$ cat config.mk
export PLATFORM = ihp-sg13g2
export DESIGN_NAME = mem_arbiter
export DESIGN_NICKNAME = d
export VERILOG_FILES = /design/src/rtl/mem_arbiter_pkg.sv /design/src/rtl/mem_lane_align.sv /design/src/rtl/mem_arbiter.sv
export SDC_FILE = /design/constraint.sdc
export NUM_CORES = 1
export LEC_CHECK = 0
export BUFFER_PORTS_ARGS = -buffer_cell sg13g2_buf_2
export CORE_MARGIN = 17
export CORE_UTILIZATION = 55
export DETAILED_ROUTE_END_ITERATION = 12
export PLACE_DENSITY = 0.82
export SYNTH_ARGS = -nofsm -noshare
export SYNTH_HDL_FRONTEND = slang
export SYNTH_HIERARCHICAL = 1
export SYNTH_SLANG_ARGS = --single-unit
$ cat constraint.sdc
create_clock -name clk -period 8.57 [get_ports clk]
set_input_delay 1.714 -clock clk [delete_from_list [all_inputs] [get_ports clk]]
set_output_delay 1.714 -clock clk [all_outputs]
set_load 0.02 [all_outputs]
$ cat src/rtl/mem_arbiter_pkg.sv
// Shared definitions for the memory-port arbiter.
// Holds the CorePack memory-op codes, the arbiter state type and the
// grant identifiers used for round-robin bookkeeping.
package mem_arbiter_pkg;

   // Memory operation codes (width in low two bits, bit 2 = unsigned load).
   localparam logic [2:0] MEM_B  = 3'd0;
   localparam logic [2:0] MEM_H  = 3'd1;
   localparam logic [2:0] MEM_W  = 3'd2;
   localparam logic [2:0] MEM_D  = 3'd3;
   localparam logic [2:0] MEM_UB = 3'd4;
   localparam logic [2:0] MEM_UH = 3'd5;
   localparam logic [2:0] MEM_UW = 3'd6;

   typedef enum logic [1:0] {
      IDLE   = 2'd0,
      I_WAIT = 2'd1,
      D_WAIT = 2'd2,
      RESP   = 2'd3
   } arb_state_t;

   localparam logic GRANT_IF = 1'b0;
   localparam logic GRANT_DM = 1'b1;

endpackage

$ cat src/rtl/mem_lane_align.sv
// Combinational byte-lane formatter for data-memory accesses.
// Ports:
//   memop, we, offset  - access description (offset = byte address bits [2:0])
//   wdata              - right-justified store data
//   rdata              - raw 64-bit memory read data
//   wdata_sh, wmask    - lane-shifted store data and byte enables (0 for loads)
//   rdata_ext          - extracted and sign/zero-extended load data
//   misalign, illegal  - access not naturally aligned / op not allowed
module mem_lane_align
   import mem_arbiter_pkg::*;
(
   input  logic [2:0]  memop,
   input  logic        we,
   input  logic [2:0]  offset,
   input  logic [63:0] wdata,
   input  logic [63:0] rdata,
   output logic [63:0] wdata_sh,
   output logic [7:0]  wmask,
   output logic [63:0] rdata_ext,
   output logic        misalign,
   output logic        illegal
);

   logic [5:0]  bit_off;
   logic [63:0] rsh;

   always_comb begin
      wdata_sh  = '0;
      wmask     = '0;
      rdata_ext = '0;
      misalign  = 1'b0;
      illegal   = 1'b0;
      bit_off   = {offset, 3'b000};
      rsh       = rdata >> bit_off;

      case (memop)
         MEM_B: begin
            wmask     = 8'h01 << offset;
            rdata_ext = {{56{rsh[7]}}, rsh[7:0]};
         end
         MEM_UB: begin
            illegal   = we;
            rdata_ext = {56'b0, rsh[7:0]};
         end
         MEM_H: begin
            misalign  = offset[0];
            wmask     = 8'h03 << offset;
            rdata_ext = {{48{rsh[15]}}, rsh[15:0]};
         end
         MEM_UH: begin
            misalign  = offset[0];
            illegal   = we;
            rdata_ext = {48'b0, rsh[15:0]};
         end
         MEM_W: begin
            misalign  = (offset[1:0] != 2'b00);
            wmask     = 8'h0F << offset;
            rdata_ext = {{32{rsh[31]}}, rsh[31:0]};
         end
         MEM_UW: begin
            misalign  = (offset[1:0] != 2'b00);
            illegal   = we;
            rdata_ext = {32'b0, rsh[31:0]};
         end
         MEM_D: begin
            misalign  = (offset != 3'b000);
            wmask     = 8'hFF;
            rdata_ext = rdata;
         end
         default: illegal = 1'b1;
      endcase

      if (we) begin
         wdata_sh = wdata << bit_off;
      end else begin
         wmask = '0;
      end
   end

endmodule

$ cat src/rtl/mem_arbiter.sv
// Arbiter sharing one 64-bit memory port between instruction fetch (IF)
// and data memory (DM). One transaction at a time, round-robin on contest,
// misaligned/illegal accesses answered with err without a memory access.
// Ports:
//   clk, rst                    - clock, async active-high reset
//   if_req/if_addr              - fetch request; if_ack/if_err/if_rdata response
//   dm_req/dm_we/dm_memop/
//   dm_addr/dm_wdata            - data request; dm_ack/dm_err/dm_rdata response
//   mem_req/mem_we/mem_addr/
//   mem_wdata/mem_wmask         - registered memory request, held until mem_ack
//   mem_rdata/mem_ack           - memory response
module mem_arbiter
   import mem_arbiter_pkg::*;
#(
   parameter int unsigned ADDR_W = 64
)(
   input  logic              clk,
   input  logic              rst,
   input  logic              if_req,
   input  logic [ADDR_W-1:0] if_addr,
   output logic              if_ack,
   output logic              if_err,
   output logic [31:0]       if_rdata,
   input  logic              dm_req,
   input  logic              dm_we,
   input  logic [2:0]        dm_memop,
   input  logic [ADDR_W-1:0] dm_addr,
   input  logic [63:0]       dm_wdata,
   output logic              dm_ack,
   output logic              dm_err,
   output logic [63:0]       dm_rdata,
   output logic              mem_req,
   output logic              mem_we,
   output logic [ADDR_W-1:0] mem_addr,
   output logic [63:0]       mem_wdata,
   output logic [7:0]        mem_wmask,
   input  logic [63:0]       mem_rdata,
   input  logic              mem_ack
);

   arb_state_t  state, state_nx;
   logic        last_grant, last_grant_nx;
   logic        resp_nx, err_nx;
   logic        load_if, load_dm;
   logic [2:0]  op_q, off_q;

   logic [2:0]  al_memop, al_off;
   logic        al_we;
   logic [63:0] al_wdata_sh, al_rdata_ext;
   logic [7:0]  al_wmask;
   logic        al_misalign, al_illegal;

   // The aligner checks the live DM request at grant time and formats read
   // data from the registered op/offset while the DM transaction is pending.
   always_comb begin
      al_memop = dm_memop;
      al_we    = dm_we;
      al_off   = dm_addr[2:0];
      if (state == D_WAIT) begin
         al_memop = op_q;
         al_we    = mem_we;
         al_off   = off_q;
      end
   end

   mem_lane_align u_align (
      .memop     (al_memop),
      .we        (al_we),
      .offset    (al_off),
      .wdata     (dm_wdata),
      .rdata     (mem_rdata),
      .wdata_sh  (al_wdata_sh),
      .wmask     (al_wmask),
      .rdata_ext (al_rdata_ext),
      .misalign  (al_misalign),
      .illegal   (al_illegal)
   );

   always_ff @(posedge clk or posedge rst) begin
      if (rst) begin
         state      <= IDLE;
         last_grant <= GRANT_IF;
      end else begin
         state      <= state_nx;
         last_grant <= last_grant_nx;
      end
   end

   // last_grant always names the owner of the current WAIT/RESP, so it also
   // selects which requester receives the ack.
   always_comb begin
      state_nx      = state;
      last_grant_nx = last_grant;
      resp_nx       = 1'b0;
      err_nx        = 1'b0;
      load_if       = 1'b0;
      load_dm       = 1'b0;
      case (state)
         IDLE: begin
            if (dm_req && (!if_req || last_grant == GRANT_IF)) begin
               last_grant_nx = GRANT_DM;
               if (al_misalign || al_illegal) begin
                  state_nx = RESP;
                  resp_nx  = 1'b1;
                  err_nx   = 1'b1;
               end else begin
                  state_nx = D_WAIT;
                  load_dm  = 1'b1;
               end
            end else if (if_req) begin
               last_grant_nx = GRANT_IF;
               if (if_addr[1:0] != 2'b00) begin
                  state_nx = RESP;
                  resp_nx  = 1'b1;
                  err_nx   = 1'b1;
               end else begin
                  state_nx = I_WAIT;
                  load_if  = 1'b1;
               end
            end
         end
         I_WAIT, D_WAIT: begin
            if (mem_ack) begin
               state_nx = RESP;
               resp_nx  = 1'b1;
            end
         end
         RESP:    state_nx = IDLE;
         default: state_nx = IDLE;
      endcase
   end

   always_ff @(posedge clk or posedge rst) begin
      if (rst) begin
         mem_req   <= 1'b0;
         mem_we    <= 1'b0;
         mem_addr  <= '0;
         mem_wdata <= '0;
         mem_wmask <= '0;
         op_q      <= '0;
         off_q     <= '0;
         if_ack    <= 1'b0;
         if_err    <= 1'b0;
         if_rdata  <= '0;
         dm_ack    <= 1'b0;
         dm_err    <= 1'b0;
         dm_rdata  <= '0;
      end else begin
         mem_req <= (state_nx == I_WAIT) || (state_nx == D_WAIT);

         if (load_if) begin
            mem_we    <= 1'b0;
            mem_addr  <= {if_addr[ADDR_W-1:3], 3'b000};
            mem_wdata <= '0;
            mem_wmask <= '0;
            op_q      <= MEM_W;
            off_q     <= if_addr[2:0];
         end else if (load_dm) begin
            mem_we    <= dm_we;
            mem_addr  <= {dm_addr[ADDR_W-1:3], 3'b000};
            mem_wdata <= al_wdata_sh;
            mem_wmask <= al_wmask;
            op_q      <= dm_memop;
            off_q     <= dm_addr[2:0];
         end

         if_ack   <= resp_nx && (last_grant_nx == GRANT_IF);
         if_err   <= resp_nx && (last_grant_nx == GRANT_IF) && err_nx;
         dm_ack   <= resp_nx && (last_grant_nx == GRANT_DM);
         dm_err   <= resp_nx && (last_grant_nx == GRANT_DM) && err_nx;

         if_rdata <= '0;
         dm_rdata <= '0;
         if (resp_nx && !err_nx) begin
            if (last_grant_nx == GRANT_IF) begin
               if_rdata <= off_q[2] ? mem_rdata[63:32] : mem_rdata[31:0];
            end else if (!mem_we) begin
               dm_rdata <= al_rdata_ext;
            end
         end
      end
   end

endmodule

==> results.json, run 1 <==
{
  "cts_setup_buffers": 0,
  "powerDensity_nw_per_um2": 168,
  "hold_path_end": "op_q[1]",
  "fillCellCount": 2369,
  "swShare": 0.346,
  "synth_largest_area_cell": "dfrbpq_1",
  "crit_chain": "buf_2 -> inv_1 -> o21ai_1 -> and2_1 -> a221oi_1 -> nor2_1 -> nand3_1 -> a21oi_1 -> buf_1 -> buf_1 -> buf_1 -> buf_1 -> buf_1 -> o21ai_1",
  "setup_tns_ns": 0,
  "vias_per_cell": 6.55,
  "start_kind": "input pin",
  "crit_family": "buffers and inverters",
  "ir_drop_uv": 2870,
  "synth_top_area_frac": 0.432,
  "synth_cells": 1743,
  "r2r_cells": 16,
  "crit_required_ns": 8.74,
  "crit_arrival_ns": 4.24,
  "critPathCaptureType": "flip-flop",
  "hold_depth": 2,
  "run_status": "complete, no violations",
  "fin_worst_skew_ns": 0.0105,
  "period_share": 0.474,
  "grt_pass1_vias": 15323,
  "leakage_uw": 1.21,
  "numCtsBuffers": 40,
  "area_delta_synth_final_pct": 20.9,
  "wl_per_cell_um": 33.7,
  "r2r-start": "state[1]",
  "r2r_slack_ns": 5.45,
  "cpMostUsedCell": "buf_1",
  "yosys-top-cells-area": "dfrbpq_1 (43%), o21ai_1 (7.5%), mux2_1 (6.6%), nand2_1 (4.6%), and2_1 (4.6%)",
  "min_path_type": "flip-flop to flip-flop",
  "io_pins": 503,
  "h-tree-depth": 3,
  "drv_fanout": 0,
  "finalHoldViolations": 0,
  "wirelength_mm": 79.3,
  "fin_nets": 2622,
  "initial_core_util": 0.564,
  "final_core_util": 0.681,
  "worst_slew_pin_slew_ns": 0.561,
  "p_switching_uw": 1950,
  "synth_seq_cells": 244,
  "clock_sinks": 244,
  "slowest_delay_ns": 0.31,
  "overflow": 0,
  "worst_slack_ns": 4.50,
  "crit_path_max_fanout": 8,
  "dp_slack_ns": 4.28,
  "crit_buf_inv": 7,
  "place.gp.congestion": 0.603,
  "max_freq_ghz": 0.246,
  "syn_area_per_cell_um2": 15.9,
  "cts_hold_buf": 0,
  "max_cap_violations": 0,
  "r2r-end": "dm_rdata[52]",
  "layout_common_cells": "buf_2 (499), dfrbpq_1 (244), buf_1 (242), o21ai_1 (230), nand2_1 (176)",
  "die_w_um": 258,
  "grtUsageTotal": 0.149,
  "yosys_warnings": 4,
  "layout_min_cycle_time_ns": 4.07,
  "min-delay-start": "op_q[1]",
  "fp.coreArea_um2": 49000,
  "ant_nets": 0,
  "cts_buffer_depth": 3,
  "finalSetupViolCount": 0,
  "drt_iter0_markers": 1433,
  "yosysSeqAreaShare": 0.432,
  "cts_root_buf": "buf_8",
  "fp.dieArea_um2": 66700,
  "wl_metal4_mm": 5.27,
  "die_h_um": 258,
  "path_class": "input pin to flip-flop",
  "drc_errors": 0,
  "slew_headroom": 0.776,
  "grt_max_degree": 9,
  "p_comb_frac": 0.446,
  "p_int_uw": 3680,
  "rsz0062_at_grt": "no",
  "clk_latency_ns": 0.30,
  "netlist-cell-type-count": 38,
  "antenna_found_initial": 0,
  "rows": 58,
  "via_count": 15448,
  "cts_resized": 0,
  "slew_violations": 0,
  "pwr-share-seq": 0.383,
  "first_pass_iters": 7,
  "layout_commonest_cell": "buf_2",
  "syn_area_um2": 27600,
  "io_buffer_count": 499,
  "drive_gt1_frac": 0.235,
  "dp_hpwl_mm": 64.7,
  "num_antenna_cells": 0,
  "clkPwrFrac": 0.171,
  "synth_ff_type": "dfrbpq_1",
  "n_tap_cell": 0,
  "drt-metal2-wl_mm": 35.1,
  "grt_pass1_wl_mm": 114,
  "crit_path_top_delay_cell": "o21ai_1",
  "cts_tree": "done",
  "wl_metal3_mm": 38.6,
  "clk_pin_slew_ns": 0.03
}
[cells in the mapped netlist (10+ instances only)]
master      n
nand2_1   176
buf_4      21
mux2_1    100
dfrbpq_1  244
nand2b_1   12
nor2_1     57
and2_1    139
nor3_1     10
nor2b_1    59
inv_1     157
buf_16     13
a21oi_1    76
buf_1      68
a221oi_1   14
a22oi_1   110
nand3_1    24
buf_2      56
mux4_1     27
buf_8      13
o21ai_1   230
or2_1      37
or4_1      61
a21o_1     13
[cell families after synthesis]
kind of cell	count (synthesis)	synth area share
AO/OA/AOI/OAI	445	0.158
buffers and inverters	330	0.111
AND/OR/NAND/NOR	594	0.194
flip-flops	244	0.432
other	1	0.000263
XOR/XNOR	2	0.00105
multiplexers	127	0.103
[power by group through the flow]
stage / clock (uW) / sequential (uW) / combinational, uW
finish: 960 / 2160 / 2510
global route: 1000 / 2180 / 2690
detailed placement: 0 / 2160 / 2440
global placement: 0 / 2160 / 2390
floorplan: 0 / 2330 / 1640
CTS: 962 / 2160 / 2460
[worst reg2reg max path, stage by stage, from the launching register on]
cell	delay [ns]
dfrbpq_1	0.23
nor2b_2	0.21
buf_1	0.20
mux2_1	0.16
buf_1	0.19
buf_1	0.21
buf_1	0.20
buf_1	0.24
mux2_1	0.21
mux4_1	0.19
and2_1	0.10
a21o_1	0.15
buf_1	0.18
buf_1	0.16
buf_1	0.16
or2_1	0.15
and2_1	0.07
[how the worst max path moves through the flow]
stage	start	to	slack, ns	cells past startpoint
floorplan	rst	dm_ack	2.52	1
global placement	dm_memop[1]	mem_wdata[31]	4.39	14
detailed placement	dm_memop[1]	mem_wdata[31]	4.28	14
CTS	dm_memop[1]	mem_wdata[31]	4.57	14
global route	dm_memop[1]	mem_wdata[31]	4.34	14
finish	dm_memop[1]	mem_wdata[31]	4.50	14
[routing by layer]
metal | share of wire | global-route usage | vias up
Metal1 | - | - | 7387
Metal2 | 0.44 | 0.333 | 7243
Metal3 | 0.49 | 0.257 | 781
Metal4 | 0.066 | 0.0120 | 37
Metal5 | 0.0047 | 0.000939 | -
[state kept, by name, summed over array words and instances (netlist names)]
name / cells
mem_addr: 61
op_q: 3
mem_req: 1
off_q: 3
mem_wmask: 8
if_rdata: 32
dm_ack: 1
dm_err: 1
mem_we: 1
last_grant: 1
mem_wdata: 64
dm_rdata: 64
if_ack: 1
if_err: 1
state: 2
[area by class of cell]
class,instances,area (um2),area share
clock inverter,1,10.9,0.000326
multi-input combinational,1168,12600,0.377
sequential,244,12000,0.358
timing repair buffer,741,6280,0.188
clock buffer,41,1660,0.0498
inverter,159,869,0.0260
tie,3,21.8,0.000652
[stage by stage]
step           hold slack [ns]  power (uW)  std cells  area [um2]
4_1_cts                  0.289        5580       2357       33400
3_3_place_gp             0.278        4550       2315       31700
6_report                 0.289        5630       2357       33400
2_1_floorplan            0.263        3980       1745       27700
5_1_grt                  0.308        5870       2357       33400
3_5_place_dp             0.282        4600       2315       31700
Note: power is estimated with default switching activity, not from simulation.
==> run 2: changes to the inputs <==
Settings changed: CORE_UTILIZATION 55 to 54, PLACE_DENSITY 0.82 to 0.81.
Clock period 8.57 ns to 3.8 ns, I/O delays scaled along.
==> results.json, run 2 (synthesis results as in run 1) <==
{
  "slew_violations": 0,
  "holdWs_ns": 0.295,
  "hold_depth": 2,
  "layout_commonest_cell": "buf_2",
  "r2r_cells": 14,
  "h-tree-depth": 3,
  "min_path_type": "flip-flop to flip-flop",
  "worst_slack_ns": 0.983,
  "initial_core_util": 0.549,
  "run_status": "complete, no violations",
  "p_switching_uw": 4380,
  "grt_max_degree": 9,
  "slew_headroom": 0.740,
  "cts_buffer_depth": 3,
  "powerDensity_nw_per_um2": 379,
  "drt_iter0_markers": 1440,
  "grt_pass1_vias": 15277,
  "layout_min_cycle_time_ns": 2.82,
  "drc_errors": 0,
  "io_pins": 503,
  "n_tap_cell": 0,
  "grtUsageTotal": 0.149,
  "area_delta_synth_final_pct": 21.1,
  "cpMostUsedCell": "buf_1",
  "leakage_uw": 1.29,
  "place.gp.congestion": 0.648,
  "crit_chain": "nor2b_2 -> buf_1 -> mux2_1 -> buf_1 -> buf_1 -> buf_1 -> mux2_1 -> mux4_1 -> and2_1 -> a21o_1 -> buf_1 -> buf_1 -> or2_1 -> and2_1",
  "crit_required_ns": 3.98,
  "max_cap_violations": 0,
  "drv_fanout": 0,
  "wl_per_cell_um": 33.7,
  "placed_area_um2": 31800,
  "crit_arrival_ns": 3.00,
  "reg_top3": "dm_rdata (64), mem_wdata (64), mem_addr (61)",
  "worst_slew_pin_slew_ns": 0.652,
  "fin_nets": 2631,
  "overflow": 0,
  "via_count": 15624,
  "crit_path_top_delay_cell": "dfrbpq_1",
  "cts_hold_buf": 0,
  "period_share": 0.741,
  "cts_setup_buffers": 0,
  "cts_root_buf": "buf_8",
  "start_kind": "flip-flop",
  "fp.dieArea_um2": 67700,
  "swShare": 0.345,
  "vias_per_cell": 6.60,
  "cts_tree": "done",
  "die_w_um": 260,
  "dp_slack_ns": 0.899,
  "ir_drop_uv": 5340,
  "grt_pass1_wl_mm": 116,
  "die_h_um": 260,
  "drive_gt1_frac": 0.236,
  "dp_hpwl_mm": 65.4,
  "ant_nets": 0,
  "finalHoldViolations": 0,
  "rsz0062_at_grt": "no",
  "antenna_found_initial": 0,
  "first_pass_iters": 5,
  "slowest_delay_ns": 0.24,
  "clk_pin_slew_ns": 0.02,
  "wirelength_mm": 79.8,
  "p_int_uw": 8310,
  "layout_common_cells": "buf_2 (504), buf_1 (246), dfrbpq_1 (244), o21ai_1 (230), nand2_1 (176)",
  "rows": 59,
  "clk_latency_ns": 0.30,
  "fp.coreArea_um2": 50300,
  "path_class": "flip-flop to flip-flop",
  "io_buffer_count": 499,
  "numCtsBuffers": 40,
  "pwr-share-seq": 0.383,
  "critPathCaptureType": "flip-flop",
  "clkPwrFrac": 0.169,
  "cts_resized": 0,
  "max_freq_ghz": 0.355,
  "crit_path_max_fanout": 8,
  "clock_sinks": 244,
  "fin_worst_skew_ns": 0.00928,
  "fin_area_um2": 33500,
  "num_antenna_cells": 0,
  "setup_tns_ns": 0,
  "p_comb_frac": 0.448,
  "finalSetupViolCount": 0
}
run 2: critical path, delay by kind of cell (launching register included):
kind            cells  cell delay [ns]
flops               1             0.24
mux                 3             0.66
buf+inv             6             1.06
simple gates        4             0.54
compound gates      1             0.20
run 2: final cells by class:
class	instances	area [um2]
sequential	244	12000
timing repair buffer	750	6360
clock inverter	1	10.9
multi-input combinational	1168	12600
fill	2475	16800
inverter	159	871
tie	3	21.8
clock buffer	41	1660
run 2: through the flow:
stage	instances	total power, uW	utilization
after floorplan	1745	8940	-
after global placement	2324	10300	0.632
after detailed placement	2324	10400	0.632
after CTS	2366	12600	0.666
after global routing	2366	13300	0.666
final	2366	12700	0.666
run 2: worst paths after layout:
kind | startpoint | endpoint | slack [ns]
worst max-delay path | state[1] | dm_rdata[44] | 0.98
worst min-delay path | mem_wdata[60] | mem_wdata[60] | 0.29
worst max register to register | state[1] | dm_rdata[44] | 0.98
worst min register to register | mem_wdata[60] | mem_wdata[60] | 0.29
max in group asynchronous | rst | mem_addr[14] | 2.04
min in group asynchronous | rst | mem_wdata[52] | 0.76
run 2: layer usage:
metal | routed length, um | vias to the layer above | global-route usage
Metal2 | 35200 | 7377 | 0.336
Metal3 | 39100 | 808 | 0.256
Metal4 | 5220 | 32 | 0.0107
Metal1 | - | 7407 | -
Metal5 | 302 | - | 0.000604
run 2: power groups by stage:
stage               Clock, uW  Combinational (uW)  Sequential, uW
floorplan                   0                3710            5230
global placement            0                5420            4870
detailed placement          0                5540            4880
CTS                      2150                5570            4870
global route             2240                6090            4920
finish                   2140                5690            4870
==> run 3: changes to the inputs <==
Settings changed: CORE_UTILIZATION 54 to 49, PLACE_DENSITY 0.81 to 0.77.
Clock period 3.8 ns to 2.4 ns, I/O delays scaled along.
==> results.json, run 3 (synthesis results as in run 1) <==
{
  "layout_common_cells": "buf_2 (525), buf_1 (252), dfrbpq_1 (244), o21ai_1 (230), nand2_1 (176)",
  "fillCellCount": 2958,
  "io_buffer_count": 499,
  "drc_errors": 0,
  "crit_path_max_fanout": 8,
  "wl_per_cell_um": 33.8,
  "rows": 62,
  "n_tap_cell": 0,
  "clk_latency_ns": 0.31,
  "drt-metal2-wl_mm": 36.4,
  "grt_pass1_wl_mm": 117,
  "via_count": 15507,
  "wl_metal4_mm": 3.96,
  "first_pass_iters": 5,
  "area_delta_synth_final_pct": 22.7,
  "grt_use_metal4": 0.00343,
  "grt_pass1_vias": 15748,
  "drive_gt1_frac": 0.247,
  "overflow": 0,
  "grt_busiest_layer": "Metal2",
  "max_freq_ghz": 0.437,
  "clock_sinks": 244,
  "fp.dieArea_um2": 73700,
  "initial_core_util": 0.497,
  "cts_buffer_depth": 3,
  "finalHoldViolations": 0,
  "vias_per_cell": 6.45,
  "hold_depth": 2,
  "finalSetupViolCount": 0,
  "rsz0062_at_grt": "no",
  "wirelength_mm": 81.4,
  "hold_path_end": "mem_wmask[1]",
  "worst_slew_pin_slew_ns": 0.430,
  "ant_nets": 0,
  "max_cap_violations": 0,
  "final_core_util": 0.611,
  "grtUsagemetal3": 0.248,
  "min-delay-start": "mem_wmask[1]",
  "grtUsageTotal": 0.138,
  "placed_area_um2": 32200,
  "cts_tree": "done",
  "path_class": "flip-flop to flip-flop",
  "numPlacedInstances": 2356,
  "clk_pin_slew_ns": 0.03,
  "final_cell_count_no_fill": 2405,
  "fin_worst_skew_ns": 0.0160,
  "fp.coreArea_um2": 55600,
  "gr-usage-metal2": 0.305,
  "numCtsBuffers": 40,
  "drv_fanout": 0,
  "run_status": "complete, no violations",
  "die_h_um": 272,
  "fin_nets": 2670,
  "r2r-end": "dm_rdata[17]",
  "drt_iter0_markers": 1164,
  "r2r-start": "state[1]",
  "setup_tns_ns": 0,
  "seq_area_um2": 12000,
  "crit_arrival_ns": 2.47,
  "leakage_uw": 1.58,
  "grt_max_degree": 9,
  "powerDensity_nw_per_um2": 598,
  "fin_area_um2": 33900,
  "multi_input_area_um2": 12600,
  "slew_violations": 0,
  "layout_commonest_cell": "buf_2",
  "reg_top3": "dm_rdata (64), mem_wdata (64), mem_addr (61)",
  "io_pins": 503,
  "die_w_um": 272,
  "period_share": 0.954,
  "r2r_cells": 13,
  "dp_hpwl_mm": 67.0,
  "min_path_type": "flip-flop to flip-flop",
  "power.total_uw": 20300,
  "critPathCaptureType": "flip-flop",
  "r2r_slack_ns": 0.11,
  "cts_root_buf": "buf_8",
  "place.gp.congestion": 0.628,
  "crit_required_ns": 2.58,
  "start_kind": "flip-flop",
  "num_antenna_cells": 0,
  "layout_min_cycle_time_ns": 2.29,
  "h-tree-depth": 3,
  "ir_drop_uv": 9770,
  "wl_metal3_mm": 40.7,
  "antenna_found_initial": 0,
  "slew_headroom": 0.829
}
run 3: cell types whose count changed in the layout (fill, tap and decap cells not counted), sizes merged:
| cell | before | now |
|---|---|---|
| buf | 791 | 830 |
run 3: worst max-delay path by stage:
stage / from / endpoint / slack, ns / depth (start not counted)
2_1_floorplan: off_q[2] / mem_addr[61] / 0.26 / 16
3_3_place_gp: dm_addr[2] / mem_addr[56] / 0.13 / 12
3_5_place_dp: state[1] / dm_rdata[57] / 0.08 / 12
4_1_cts: state[1] / dm_rdata[57] / 0.07 / 12
5_1_grt: state[1] / mem_addr[58] / 0.006 / 12
6_report: state[1] / dm_rdata[17] / 0.11 / 13
run 3: critical path, stage by stage, from the launching register on:
cell      delay [ns]
dfrbpq_1        0.23
nor2b_2         0.22
buf_1           0.12
mux2_1          0.16
buf_2           0.16
buf_1           0.24
mux2_1          0.22
a22oi_1         0.08
o21ai_1         0.11
buf_1           0.10
a21oi_2         0.09
buf_2           0.16
nand3_1         0.18
and2_1          0.12
run 3: layout make-up:
class,count,area share
multi-input cells,1168,0.372
flip-flops and latches,244,0.352
repair buffers,789,0.200
clock buffers,41,0.0490
inverters,159,0.0258
tie cells,3,0.000642
clock inverters,1,0.000321
run 3: routing by layer:
layer   vias to the layer above  share of wire
Metal1                     7485              -
Metal2                     7359           0.45
Metal3                      640           0.50
Metal4                       23          0.049
Metal5                        -         0.0037
run 3: repair_timing:
action | 4_1_cts | 5_1_grt
hold buffers | 0 | 0
resized for setup | 0 | 3
setup buffers | 0 | 7
setup endpoints to repair | 0 | 38
run 3: report_power, final:
group          switching, uW  internal [uW]
registers                434           7230
clock network           1220           2210
logic                   5320           3870
total                   6980          13300
run 3: through the flow:
step | hold WS [ns] | setup WS, ns
after floorplan | 0.263 | 0.255
after global placement | 0.278 | 0.133
after detailed placement | 0.288 | 0.0790
after CTS | 0.292 | 0.0732
after global routing | 0.307 | 0.00606
final | 0.296 | 0.109
